### src/rtl/uart_rx_fifo.sv
// rtl/uart_rx_fifo.sv - 8N1 UART receiver feeding a first-word-fall-through byte FIFO with RTS flow control
module uart_rx_fifo #(
    parameter int BIT_CLK   = 87,
    parameter int DEPTH     = 8,
    parameter int RTS_SLACK = 2
) (
    input  logic                     clk,
    input  logic                     rst_n,
    input  logic                     rxd,
    output logic                     rts,
    output logic [7:0]               rx_data,
    output logic                     rx_valid,
    input  logic                     rx_ready,
    output logic                     frame_err,
    output logic                     overrun,
    output logic [$clog2(DEPTH):0]   fifo_count
);
    localparam int AW = $clog2(DEPTH);
    localparam int CW = $clog2(BIT_CLK);
    localparam logic [CW-1:0] HALF_LOAD = CW'(BIT_CLK / 2 - 1);
    localparam logic [CW-1:0] BIT_LOAD  = CW'(BIT_CLK - 1);
    localparam logic [AW:0]   FULL_CNT  = (AW + 1)'(DEPTH);
    localparam logic [AW:0]   RTS_LIM   = (AW + 1)'(DEPTH - RTS_SLACK);

    typedef enum logic [2:0] {IDLE, START, DATA, STOP, WAIT_IDLE} state_t;

    state_t        state, state_n;
    logic [1:0]    sync;
    logic          rxs, rxs_d;
    logic [CW-1:0] cnt, cnt_n;
    logic [2:0]    idx, idx_n;
    logic [7:0]    sh, sh_n;
    logic          push, ferr_n;

    logic [7:0]    mem [DEPTH];
    logic [AW:0]   wptr, rptr, wptr_n, rptr_n, count_n;
    logic          pop, full, wr;

    assign rxs = sync[1];

    always_ff @(posedge clk or negedge rst_n) begin
        if (!rst_n) begin
            sync  <= 2'b11;
            rxs_d <= 1'b1;
            state <= IDLE;
            cnt   <= '0;
            idx   <= '0;
            sh    <= '0;
        end else begin
            sync  <= {sync[0], rxd};
            rxs_d <= rxs;
            state <= state_n;
            cnt   <= cnt_n;
            idx   <= idx_n;
            sh    <= sh_n;
        end
    end

    always_comb begin
        state_n = state;
        cnt_n   = cnt;
        idx_n   = idx;
        sh_n    = sh;
        push    = 1'b0;
        ferr_n  = 1'b0;
        case (state)
            IDLE: begin
                if (rxs_d && !rxs) begin
                    cnt_n   = HALF_LOAD;
                    state_n = START;
                end
            end
            START: begin
                if (cnt == '0) begin
                    if (!rxs) begin
                        cnt_n   = BIT_LOAD;
                        idx_n   = '0;
                        state_n = DATA;
                    end else begin
                        state_n = IDLE;
                    end
                end else begin
                    cnt_n = cnt - 1'b1;
                end
            end
            DATA: begin
                if (cnt == '0) begin
                    sh_n  = {rxs, sh[7:1]};
                    cnt_n = BIT_LOAD;
                    idx_n = idx + 1'b1;
                    if (idx == 3'd7) state_n = STOP;
                end else begin
                    cnt_n = cnt - 1'b1;
                end
            end
            STOP: begin
                if (cnt == '0) begin
                    if (rxs) begin
                        push    = 1'b1;
                        state_n = IDLE;
                    end else begin
                        ferr_n  = 1'b1;
                        state_n = WAIT_IDLE;
                    end
                end else begin
                    cnt_n = cnt - 1'b1;
                end
            end
            WAIT_IDLE: begin
                if (rxs) state_n = IDLE;
            end
            default: state_n = IDLE;
        endcase
    end

    // A pop in the same cycle frees the slot, so a push into a full FIFO still lands.
    assign fifo_count = wptr - rptr;
    assign rx_valid   = (fifo_count != '0);
    assign full       = (fifo_count == FULL_CNT);
    assign pop        = rx_valid && rx_ready;
    assign wr         = push && (!full || pop);
    assign wptr_n     = wptr + (AW + 1)'(wr);
    assign rptr_n     = rptr + (AW + 1)'(pop);
    assign count_n    = wptr_n - rptr_n;
    assign rx_data    = rx_valid ? mem[rptr[AW-1:0]] : 8'h00;

    always_ff @(posedge clk or negedge rst_n) begin
        if (!rst_n) begin
            wptr      <= '0;
            rptr      <= '0;
            rts       <= 1'b0;
            frame_err <= 1'b0;
            overrun   <= 1'b0;
        end else begin
            wptr      <= wptr_n;
            rptr      <= rptr_n;
            rts       <= (count_n <= RTS_LIM);
            frame_err <= ferr_n;
            overrun   <= push && full && !pop;
        end
    end

    always_ff @(posedge clk) begin
        if (wr) mem[wptr[AW-1:0]] <= sh;
    end
endmodule

### config.mk
export PLATFORM = asap7
export DESIGN_NAME = uart_rx_fifo
export DESIGN_NICKNAME = d
export VERILOG_FILES = /design/src/rtl/uart_rx_fifo.sv
export SDC_FILE = /design/constraint.sdc
export NUM_CORES = 1
export LEC_CHECK = 0
export BUFFER_PORTS_ARGS = -buffer_cell BUFx2_ASAP7_75t_R
export CAP_MARGIN = 5
export CELL_PAD_IN_SITES_DETAIL_PLACEMENT = 0
export CELL_PAD_IN_SITES_GLOBAL_PLACEMENT = 2
export CORE_UTILIZATION = 35
export CORNER = WC
export DETAILED_ROUTE_END_ITERATION = 8
export PLACE_DENSITY_LB_ADDON = 0.1
export SETUP_SLACK_MARGIN = 2.0
export SYNTH_ARGS = -nofsm -noshare
export SYNTH_HDL_FRONTEND = slang
export SYNTH_SLANG_ARGS = --single-unit
### constraint.sdc
# times in ps, capacitances in fF
create_clock -name clk -period 730 [get_ports clk]
set_input_delay 146 -clock clk [delete_from_list [all_inputs] [get_ports clk]]
set_output_delay 146 -clock clk [all_outputs]
set_load 10 [all_outputs]
### asap7_excerpts/config.mk
# Excerpt of asap7/config.mk
# A value set with ?= is a default, which the design's own settings replace.
export DONT_USE_CELLS          = *x1p*_ASAP7* *xp*_ASAP7*
export DONT_USE_CELLS          += SDF* ICG*
export IO_PLACER_H             ?= M4
export IO_PLACER_V             ?= M5
export MIN_ROUTING_LAYER       ?= M2
export MIN_CLK_ROUTING_LAYER   ?= M4
export MAX_ROUTING_LAYER       ?= M7
### asap7_excerpts/tech.lef
# Excerpt of asap7/lef/asap7_tech_1x_201209.lef
LAYER M2
  TYPE ROUTING ;
  DIRECTION HORIZONTAL ;
  WIDTH 0.018 ;
  PITCH 0.045 0.036 ;
END M2
LAYER M3
  TYPE ROUTING ;
  DIRECTION VERTICAL ;
  PITCH 0.036 ;
  WIDTH 0.018 ;
END M3
LAYER M4
  TYPE ROUTING ;
  DIRECTION HORIZONTAL ;
  PITCH 0.048 ;
  WIDTH 0.024 ;
END M4
LAYER M5
  TYPE ROUTING ;
  DIRECTION VERTICAL ;
  PITCH 0.048 ;
  WIDTH 0.024 ;
END M5
LAYER M6
  TYPE ROUTING ;
  DIRECTION HORIZONTAL ;
  PITCH 0.064 ;
  WIDTH 0.032 ;
END M6
LAYER M7
  TYPE ROUTING ;
  DIRECTION VERTICAL ;
  PITCH 0.064 ;
  WIDTH 0.032 ;
  TYPE ROUTING ;
  DIRECTION VERTICAL ;
END M7
# Excerpt of asap7/lef/asap7sc7p5t_28_R_1x_220121a.lef
SITE asap7sc7p5t
  CLASS CORE ;
  SIZE 0.054 BY 0.270 ;
END asap7sc7p5t
### asap7_excerpts/setRC.tcl
# Excerpt of asap7/setRC.tcl
# kohm/um and fF/um, for estimates until the routed wires are extracted.
set_layer_rc -layer M2 -resistance 4.62311E-02 -capacitance 1.84542E-01
set_layer_rc -layer M3 -resistance 3.63251E-02 -capacitance 1.53955E-01
set_layer_rc -layer M4 -resistance 2.03083E-02 -capacitance 1.89434E-01
set_layer_rc -layer M5 -resistance 1.93005E-02 -capacitance 1.71593E-01
set_layer_rc -layer M6 -resistance 1.18619E-02 -capacitance 1.76146E-01
set_layer_rc -layer M7 -resistance 1.25311E-02 -capacitance 1.47030E-01
set_wire_rc -signal -resistance 3.23151E-02 -capacitance 1.73323E-01
set_wire_rc -clock -resistance 5.13971E-02 -capacitance 1.44549E-01
### asap7_excerpts/cells.lib
/* Excerpt of the cell library that the flow read, with its values unchanged. Cells: for some kinds
   of gate, the type with the most instances after synthesis (run 1). Some cells of the worst setup
   path after layout (run 1) are included. Delay tables are given for some arcs of that path, cut to
   the rows and columns near its slews and loads. Where several tables fit an arc's edges, the
   slowest sets its delay; tables that set no delay on this path are left out. The other tables are
   samples, cut to their first index points. Units and nominal conditions, the same in each file,
   are given once. Other cells, attributes and tables are omitted. */
/* asap7/lib/NLDM/asap7sc7p5t_AO_RVT_SS_nldm_211120.lib.gz */
library (asap7sc7p5t_AO_RVT_SS_nldm_211120) {
  delay_model : table_lookup;
  capacitive_load_unit (1,ff);
  leakage_power_unit : "1pW";
  time_unit : "1ps";
  voltage_unit : "1V";
  nom_temperature : 100;
  nom_voltage : 0.63;
  operating_conditions (PVT_0P63V_100C) {
    process : 1;
    temperature : 100;
    voltage : 0.63;
  }
  power_lut_template (power_template_7x7_x1) {
    variable_1 : input_transition_time;
    variable_2 : total_output_net_capacitance;
  }
  cell (AOI21x1_ASAP7_75t_R) {
    area : 0.11664;
    leakage_power () {
      value : 1808.77;
    }
    pin (Y) {
      direction : output;
      function : "(!A1 * !B) + (!A2 * !B)";
      max_capacitance : 23.04;
      internal_power () {
        related_pin : "B";
        when : "(!A1 * !A2)";
        rise_power (power_template_7x7_x1) {
          index_1 ("5, 10, 20");
          index_2 ("0.36, 0.72, 1.44");
          values ( \
            "0.200652, 0.203109, 0.205499", \
            "0.197194, 0.198497, 0.201879", \
            "0.193203, 0.194486, 0.19598" \
          );
        }
      }
    }
    pin (A1) {
      direction : input;
      capacitance : 1.02945;
    }
    pin (A2) {
      direction : input;
      capacitance : 0.885352;
    }
    pin (B) {
      direction : input;
      capacitance : 1.06635;
    }
  }
}
/* asap7/lib/NLDM/asap7sc7p5t_INVBUF_RVT_SS_nldm_220122.lib.gz */
library (asap7sc7p5t_INVBUF_RVT_SS_nldm_211120) {
  lu_table_template (delay_template_7x7_x1) {
    variable_1 : input_net_transition;
    variable_2 : total_output_net_capacitance;
  }
  cell (BUFx6f_ASAP7_75t_R) {
    area : 0.1458;
    pin (Y) {
      direction : output;
      function : "A";
      max_capacitance : 184.32;
      timing () {
        related_pin : "A";
        timing_sense : positive_unate;
        timing_type : combinational;
        cell_rise (delay_template_7x7_x1) {
          index_1 ("20, 40");
          index_2 ("2.88, 5.76, 11.52");
          values ( \
            "26.0903, 29.8465, 36.5101", \
            "32.6793, 36.4116, 43.1712" \
          );
        }
      }
    }
    pin (A) {
      direction : input;
      capacitance : 1.11924;
    }
  }
  cell (INVx1_ASAP7_75t_R) {
    area : 0.04374;
    leakage_power () {
      value : 707.158;
    }
    pin (Y) {
      direction : output;
      function : "!A";
      max_capacitance : 46.08;
    }
    pin (A) {
      direction : input;
      capacitance : 0.578766;
    }
  }
  cell (INVx3_ASAP7_75t_R) {
    area : 0.0729;
    pin (Y) {
      direction : output;
      function : "!A";
      max_capacitance : 92.16;
      timing () {
        related_pin : "A";
        timing_sense : negative_unate;
        timing_type : combinational;
        cell_rise (delay_template_7x7_x1) {
          index_1 ("20, 40");
          index_2 ("2.88, 5.76");
          values ( \
            "16.4988, 22.6516", \
            "22.0196, 30.0672" \
          );
        }
      }
    }
    pin (A) {
      direction : input;
      capacitance : 1.64217;
    }
  }
}
/* asap7/lib/NLDM/asap7sc7p5t_SEQ_RVT_SS_nldm_220123.lib */
library (asap7sc7p5t_SEQ_RVT_SS_nldm_220123) {
  power_lut_template (passive_power_template_7x1) {
    variable_1 : input_transition_time;
  }
  cell (DFFHQNx1_ASAP7_75t_R) {
    area : 0.2916;
    leakage_power () {
      value : 3148.24;
    }
    pin (QN) {
      direction : output;
      function : "IQN";
      max_capacitance : 46.08;
    }
    pin (CLK) {
      direction : input;
      capacitance : 0.446638;
      internal_power () {
        when : "(!D * !QN)";
        fall_power (passive_power_template_7x1) {
          index_1 ("5, 10");
          values ( \
            "0.451302, 0.449199" \
          );
        }
      }
    }
    pin (D) {
      direction : input;
      capacitance : 0.524726;
    }
    ff (IQN,IQNN) {
      clocked_on : "CLK";
      next_state : "!D";
    }
  }
}
/* asap7/lib/NLDM/asap7sc7p5t_SIMPLE_RVT_SS_nldm_211120.lib.gz */
library (asap7sc7p5t_SIMPLE_RVT_SS_nldm_211120) {
  lu_table_template (delay_template_7x7_x1) {
    variable_1 : input_net_transition;
    variable_2 : total_output_net_capacitance;
  }
  cell (NAND2x1_ASAP7_75t_R) {
    area : 0.08748;
    leakage_power () {
      value : 1019.9;
    }
    pin (Y) {
      direction : output;
      function : "(!A) + (!B)";
      max_capacitance : 46.08;
    }
    pin (A) {
      direction : input;
      capacitance : 0.924899;
    }
    pin (B) {
      direction : input;
      capacitance : 0.924444;
    }
  }
  cell (OR2x6_ASAP7_75t_R) {
    area : 0.17496;
    pin (Y) {
      direction : output;
      function : "(A) + (B)";
      max_capacitance : 184.32;
      timing () {
        related_pin : "A";
        timing_sense : positive_unate;
        timing_type : combinational;
        cell_rise (delay_template_7x7_x1) {
          index_1 ("20, 40");
          index_2 ("2.88, 5.76, 11.52");
          values ( \
            "32.3384, 36.4932, 43.6135", \
            "39.6048, 43.7347, 50.7626" \
          );
        }
      }
    }
    pin (A) {
      direction : input;
      capacitance : 0.949366;
    }
    pin (B) {
      direction : input;
      capacitance : 0.935059;
    }
  }
  cell (XNOR2x1_ASAP7_75t_R) {
    area : 0.17496;
    pin (Y) {
      direction : output;
      function : "(A * B) + (!A * !B)";
      max_capacitance : 46.08;
      timing () {
        related_pin : "B";
        timing_sense : positive_unate;
        timing_type : combinational;
        when : "A";
        cell_rise (delay_template_7x7_x1) {
          index_1 ("80, 160, 320");
          index_2 ("0.72, 1.44");
          values ( \
            "44.2024, 47.5741", \
            "55.515, 59.0825", \
            "71.4965, 75.5286" \
          );
        }
      }
    }
    pin (A) {
      direction : input;
      capacitance : 1.3931;
    }
    pin (B) {
      direction : input;
      capacitance : 1.40192;
    }
  }
}
# --- The excerpt's cells in the synthesized netlist (run 1) ---
synth_cells_by_type:
  columns: ["cell_type", "count", "area_um2"]
  rows:
  - ["NAND2x1", 66, 5.774]
  - ["DFFHQNx1", 64, 18.662]
  - ["INVx1", 58, 2.537]
  - ["AOI21x1", 50, 5.832]
  - ["XNOR2x1", 4, 0.700]
  - ["BUFx6f", 3, 0.437]
  - ["types not in the excerpt (35)", 308, 40.489]
  - ["all cells", 553, 74.431]

# --- Worst setup path after layout (run 1), arc by arc ---
# Loads are pin plus wire capacitance. Wire resistance can move a delay away from a plain table lookup.
layout_path_start:
  kind: "register -> output"
  launch_clk_at_ps: 96.2
layout_path_arcs:
  columns: ["cell_type", "pins", "edge_in_out", "wire_delay_in_ps", "in_slew_ps", "load_cap_fF", "arc_delay_ps", "t_out_ps"]
  rows:
  - ["DFFASRHQNx1", "CLK->QN", "rise->rise", 0.0, 41.5, 1.18, 93.5, 189.7]
  - ["INVx1", "A->Y", "rise->fall", 0.0, 36.9, 1.20, 20.7, 210.4]
  - ["AND2x2", "B->Y", "fall->fall", 0.1, 21.3, 1.44, 34.1, 244.7]
  - ["FAx1", "CI->CON", "fall->rise", 0.1, 15.6, 0.73, 31.0, 275.7]
  - ["INVx1", "A->Y", "rise->fall", 0.1, 59.5, 1.83, 30.4, 306.2]
  - ["FAx1", "CI->CON", "fall->rise", 0.2, 33.3, 1.73, 49.2, 355.6]
  - ["XNOR2x1", "B->Y", "rise->rise", 0.2, 82.9, 0.97, 45.8, 401.6]
  - ["XNOR2x2", "A->Y", "rise->fall", 0.1, 36.9, 2.23, 64.1, 465.8]
  - ["INVx3", "A->Y", "fall->rise", 0.2, 23.3, 3.25, 18.1, 484.1]
  - ["OR2x6", "A->Y", "rise->rise", 0.2, 21.8, 5.67, 36.1, 520.4]
  - ["AND3x2", "B->Y", "rise->rise", 2.4, 25.2, 1.17, 44.3, 567.1]
  - ["BUFx6f", "A->Y", "rise->rise", 0.1, 20.4, 10.10, 34.5, 601.7]
layout_path_end:
  arrival_ps: 602.6
  required_ps: 584.0
  path_slack_ps: -18.6

==> results of run 1 <==
timing repair:
item	CTS	global route
setup buffers	5	1
gates cloned	1	0
pin swaps	8	2
endpoints found under the setup margin	9	10
gates resized for setup	30	6
routing by layer:
metal	vias up	part of all wire (%)	global-route usage (%)
M3	127	51	13.8
M6	0	0	0
M4	13	5.0	2.08
M1	1910	-	-
M7	-	0	0
M2	2747	43	15.6
M5	0	1.1	1.06
through the flow:
stage	hold slack (ps)	TNS, ps	utilization, %
finish	43.4	-124	39.9
global route	34.8	-353	39.9
CTS	39.5	-108	39.8
detailed placement	68.4	0	38.2
global placement	68.7	0	38.2
floorplan	67.2	-15921	-
cells by family (layout without fill, tap and decap cells):
family	Yosys count	count (layout)	synth area share, %
other	1	35	0.0588
AO/OA/AOI/OAI	152	152	22.8
buffers and inverters	99	116	7.95
AND/OR/NAND/NOR	186	187	22.7
XOR/XNOR	12	12	2.66
flip-flops	99	99	42.9
adder cells (fa/ha/maj)	4	4	0.901
power by group:
part / internal [mW] / switching, mW
Sequential: 0.153 / 0.0338
Clock: 0.0310 / 0.0402
Combinational: 0.152 / 0.183
synth_stat cells, drive strengths merged:
library cell / n / area share (%)
AND2: 22 / 2.7
AND3: 49 / 5.8
AND4: 4 / 0.55
AND5: 2 / 0.55
AO21: 17 / 2.0
AOI21: 50 / 7.8
AOI22: 2 / 0.39
BUF: 39 / 4.4
DFFASRHQN: 35 / 18
DFFHQN: 64 / 25
FA: 2 / 0.55
INV: 60 / 3.6
MAJ: 2 / 0.35
NAND2: 67 / 8.0
NOR2: 10 / 1.2
NOR3: 1 / 0.22
OA21: 38 / 5.2
OA211: 37 / 5.8
OA22: 1 / 0.20
OA31: 1 / 0.29
OAI21: 3 / 0.47
OAI22: 3 / 0.59
OR2: 1 / 0.12
OR3: 25 / 2.9
OR4: 3 / 0.43
OR5: 2 / 0.33
TIEHI: 1 / 0.059
XNOR2: 8 / 1.8
XOR2: 4 / 0.86
state kept, by name (all words and copies together), names as in the netlist, 2 cells and up:
| signal | count |
|---|---|
| cnt | 7 |
| idx | 3 |
| mem | 64 |
| rptr | 4 |
| sh | 8 |
| state | 3 |
| sync | 2 |
| wptr | 4 |
cell usage in the layout, fill, tap and decap left out, types with 2 or more instances in the layout:
cell type / count
XNOR2x1: 4
NAND2x1: 60
TIEHIx1: 35
AND3x4: 4
MAJx2: 2
AND2x2: 21
OAI22x1: 3
DFFHQNx1: 64
BUFx4: 9
FAx1: 2
BUFx12f: 3
XOR2x2: 4
BUFx6f: 7
INVx1: 56
OR2x6: 2
AND3x2: 7
INVx3: 3
DFFASRHQNx1: 35
AND3x1: 38
AND4x1: 4
OA21x2: 38
AOI21x1: 50
NOR2x1: 9
OA211x2: 37
BUFx3: 2
AOI22x1: 2
BUFx2: 30
OR4x1: 2
NAND2x2: 7
AO21x1: 17
XNOR2x2: 4
OAI21x1: 3
OR3x1: 25
area by class of cell:
type,count,area [um2],area share (%)
Tie cell,35,1.53,1.85
Clock inverter,1,0.0729,0.0880
Sequential cell,99,31.9,38.5
Tap cell,106,3.09,3.73
Clock buffer,15,1.63,1.97
Inverter,60,2.77,3.34
Timing Repair Buffer,40,4.07,4.91
Multi-Input combinational cell,355,37.8,45.6
how the worst max path moves through the flow:
| stage | from | to | cells after the start |
|---|---|---|---|
| after floorplan | rptr[1] | rts | 13 |
| after global placement | rptr[0] | rx_data[4] | 11 |
| after detailed placement | rptr[0] | rx_data[3] | 11 |
| after CTS | rptr[0] | rx_data[6] | 11 |
| after global routing | rptr[0] | rx_data[2] | 9 |
| final | rptr[0] | rx_data[6] | 11 |
==> flow_summary.ini, run 1 <==
[cells_and_area]
drive_gt1_share_pct = 31.9
final_design_area_no_fill_um2 = 82.9
final_cells = 711
syn_to_final_growth_pct = 11.3
num_antenna_cells = 0
nets = 606
n_fill_cell = 1026

[clock_tree]
numClockSinks = 99
path_clk_slew_ps = 42
clk_latency_ps = 97
numCtsBuffers = 9
cts_root_buf = BUFx4
ctsHoldBuffers = 0
cts_buffer_depth = 2
cts_htree_levels = 3
cts_tree = done

[route]
drc = 0
m4WireLength_um = 76
dr.pass1.iters = 3
first_iter_violations = 97
dr_wl_m3_um = 765
wl_m2_um = 651
via_per_inst = 6.75
wl_um = 1510
vias = 4797
wl_per_cell_um = 2.12
antenna_left = 0

[place]
dp_hpwl_um = 1060
dp.cells = 688
portBuffers = 19
place_area_um2 = 79.4
dp_slack_ps = 24.0
place.gp.congestion = 0.524

[floorplanning]
die_h_um = 16.6
core_um2 = 208
ios = 20
fp.dieW_um = 16.6
die_area_um2 = 275
initial_utilization_pct = 35.8
row_count = 53

[worst_setup_path]
crit_type = register to primary output
slowest_delay_ps = 93
startpoint_type = register
worstPathCellList = INVx1 -> AND2x2 -> FAx1 -> INVx1 -> FAx1 -> XNOR2x1 -> XNOR2x2 -> INVx3 -> OR2x6 -> AND3x2 -> BUFx6f
worstRegToRegCells = 15
arrival_ps = 603
crit_family = simple AND/OR/NAND/NOR gates
r2r_end = rts
crit_fanout = 5
end_kind = primary output
crit_required_ps = 584
rrSetupSlack_ps = 28
slowest_stage = DFFASRHQNx1
critPathBufInv = 4
reg2reg_from = rptr[0]

[sta]
relSlewSlack_pct = 23.3
slew_violations = 0
setup-violations-final = 8
rsz0062_at_grt = yes
fin_ws_ps = -18.6
skew_ps = 7.34
worst_slew_pin_slew_ps = 245
post-route-min-period_ps = 749
final_hold_viol_count = 0
finalCritPeriodShare_pct = 103
max_freq_mhz = 1340

[synth]
ys_seq_area_share_pct = 42.9
synthCells = 553
synth.distinct_cells = 41
syn_area_um2 = 74.4
ys_ff_latch = 99
yosysWarnings = 1
avgSynthCellArea_um2 = 0.135

[global_route]
grt_max_degree = 67
grt_overflow = 0
grt_pass1_vias = 4394
grt_pass1_wl_um = 2330
grt.total_usage_pct = 6.71

[pwr]
power_leakage_nw = 924
peakVddDrop_mv = 3.07
total_power_mw = 0.594
powerDensity_nw_per_um2 = 7170

[flow_run]
max_cap_violations = 0

[hold_path]
holdPathEnd = sync[0]
whs_path_depth = 1
hold_path_class = input pin to register
worstHoldStart = rxd

[run_status]
status = complete, but fails checks
violations = setup timing
Note: power is estimated with default switching activity, not from simulation.
==> run 2: changes to the inputs <==
- clock period: 730 -> 650 ps (I/O delays scaled with it)
==> run 2 against run 1 <==
Effect of this change: combinational power grew 18%; largest cell class unchanged; sequential power rose by 14%; critical path depth stayed put; the flow still finishes with violations (setup timing); utilization up 2.5 points; wire length grew 6.8%; critical endpoint is now rx_data[0].
==> flow_summary.ini, run 2 (synthesis gave the netlist of run 1 again) <==
[cells_and_area]
num_antenna_cells = 0
largest_register_ffs = 64
utilization_pct = 42.3
final_design_area_no_fill_um2 = 88.0
mostFrequentLayoutCells = 64 x DFFHQNx1, 56 x INVx1, 50 x AOI21x1
nets = 640
final_cells = 745
syn_to_final_growth_pct = 18.3
drive_gt1_share_pct = 38.0
n_fill_cell = 1062
layout_commonest_cell = DFFHQNx1

[place]
dp_slack_ps = -26.3
portBuffers = 19
place.gp.congestion = 0.519
place_area_um2 = 81.6
dp_hpwl_um = 1070
dp.cells = 713

[flow_run]
max_cap_violations = 0

[global_route]
grt.total_usage_pct = 7.08
grt_max_degree = 66
grt_overflow = 0
grt_pass1_vias = 4570
grt_pass1_wl_um = 2450

[hold_path]
worstHoldStart = rxd
holdPathEnd = sync[0]
hold_path_class = input pin to register
whs_path_depth = 1

[clock_tree]
cts_root_buf = BUFx4
cts_htree_levels = 3
clk_latency_ps = 99
numCtsBuffers = 9
cts_tree = done
path_clk_slew_ps = 43
numClockSinks = 99
cts_buffer_depth = 2
ctsHoldBuffers = 0

[sta]
skew_ps = 7.53
post-route-min-period_ps = 735
fin_ws_ps = -84.5
rsz0062_at_grt = yes
relSlewSlack_pct = 21.6
setup-violations-final = 50
final_hold_viol_count = 0
max_freq_mhz = 1360
slew_violations = 0
worst_slew_pin_slew_ps = 251
finalCritPeriodShare_pct = 113

[route]
wl_per_cell_um = 2.16
wl_um = 1610
first_iter_violations = 72
vias = 5048
via_per_inst = 6.78
dr_wl_m3_um = 836
m4WireLength_um = 83
dr.pass1.iters = 3
drc = 0
antenna_left = 0
wl_m2_um = 676

[run_status]
status = complete, but fails checks
violations = setup timing

[worst_setup_path]
rrSetupSlack_ps = -56
startpoint_type = register
reg2reg_from = rptr[0]
r2r_end = rts
slowest_delay_ps = 96
crit_fanout = 5
crit_type = register to primary output
critPathBufInv = 4
end_kind = primary output
slowest_stage = DFFASRHQNx1
arrival_ps = 605
worstPathCellList = INVx1 -> AND2x2 -> FAx1 -> INVx1 -> FAx1 -> XNOR2x1 -> XNOR2x2 -> INVx3 -> OR2x6 -> AND3x2 -> BUFx6f
crit_required_ps = 520
crit_family = simple AND/OR/NAND/NOR gates
worstRegToRegCells = 16

[floorplanning]
die_area_um2 = 275
initial_utilization_pct = 35.8
row_count = 53
die_h_um = 16.6
fp.dieW_um = 16.6
ios = 20
core_um2 = 208

[pwr]
power_leakage_nw = 1080
peakVddDrop_mv = 3.31
powerDensity_nw_per_um2 = 7930
run 2: cell types whose count changed in the layout (fill, tap and decap cells not counted), sizes merged:
cell / before / now
BUF: 55 / 87
INV: 61 / 63
run 2: what timing repair did:
item	CTS	global route
setup buffers	9	4
gates cloned	3	2
pin swaps	18	4
gates resized for setup	52	31
setup endpoints to repair	58	75
run 2: per-layer routing:
metal	vias up	global-route usage (%)	part of all wire [%]
M1	1978	-	-
M2	2924	16.3	42
M3	134	14.6	52
M4	12	2.31	5.2
M5	0	1.09	0.93
M6	0	0	0
M7	-	0	0
run 2: area by class of cell:
cell class,count,area (um2),share of cell area (%)
Tie cell,35,1.53,1.74
Clock buffer,13,1.65,1.87
Inverter,60,2.77,3.15
Sequential cell,99,31.9,36.3
Clock inverter,3,0.233,0.265
Timing Repair Buffer,74,8.24,9.36
Tap cell,106,3.09,3.51
Multi-Input combinational cell,355,38.6,43.8
run 2: through the flow:
stage	total power [mW]	hold WS, ps	setup TNS [ps]
5_1_grt	0.724	15.1	-2681
4_1_cts	0.697	20.4	-1331
6_report	0.698	26.0	-1087
2_1_floorplan	0.504	67.2	-22510
3_5_place_dp	0.559	68.6	-383
3_3_place_gp	0.558	68.9	-211
run 2: worst max-delay path by stage:
stage,start,to,slack [ps],depth (start not counted)
4_1_cts,rptr[0],rx_data[0],-96,11
6_report,rptr[0],rx_data[0],-85,11
5_1_grt,rptr[0],rx_data[0],-112,11
3_5_place_dp,rptr[0],rx_data[6],-26,11
3_3_place_gp,rptr[0],rx_data[4],-19,11
2_1_floorplan,rptr[1],rts,-338,13
run 2: where the power goes:
group / total [mW] / internal (mW) / switching (mW)
Clock: 0.0870 / 0.0387 / 0.0482
Combinational: 0.397 / 0.186 / 0.210
Sequential: 0.214 / 0.172 / 0.0411
Total: 0.698 / 0.397 / 0.300
run 2: worst reg2reg max path: cells and delay by family (launching register included):
family                     cells  stage delay (ps)
adders and majority gates      2               76
DFF                            1               96
AOI/OAI and AO/OA              3               83
xor gates and xnor gates       4              225
and+or+nand+nor                2               81
buffers and inverters          5              122
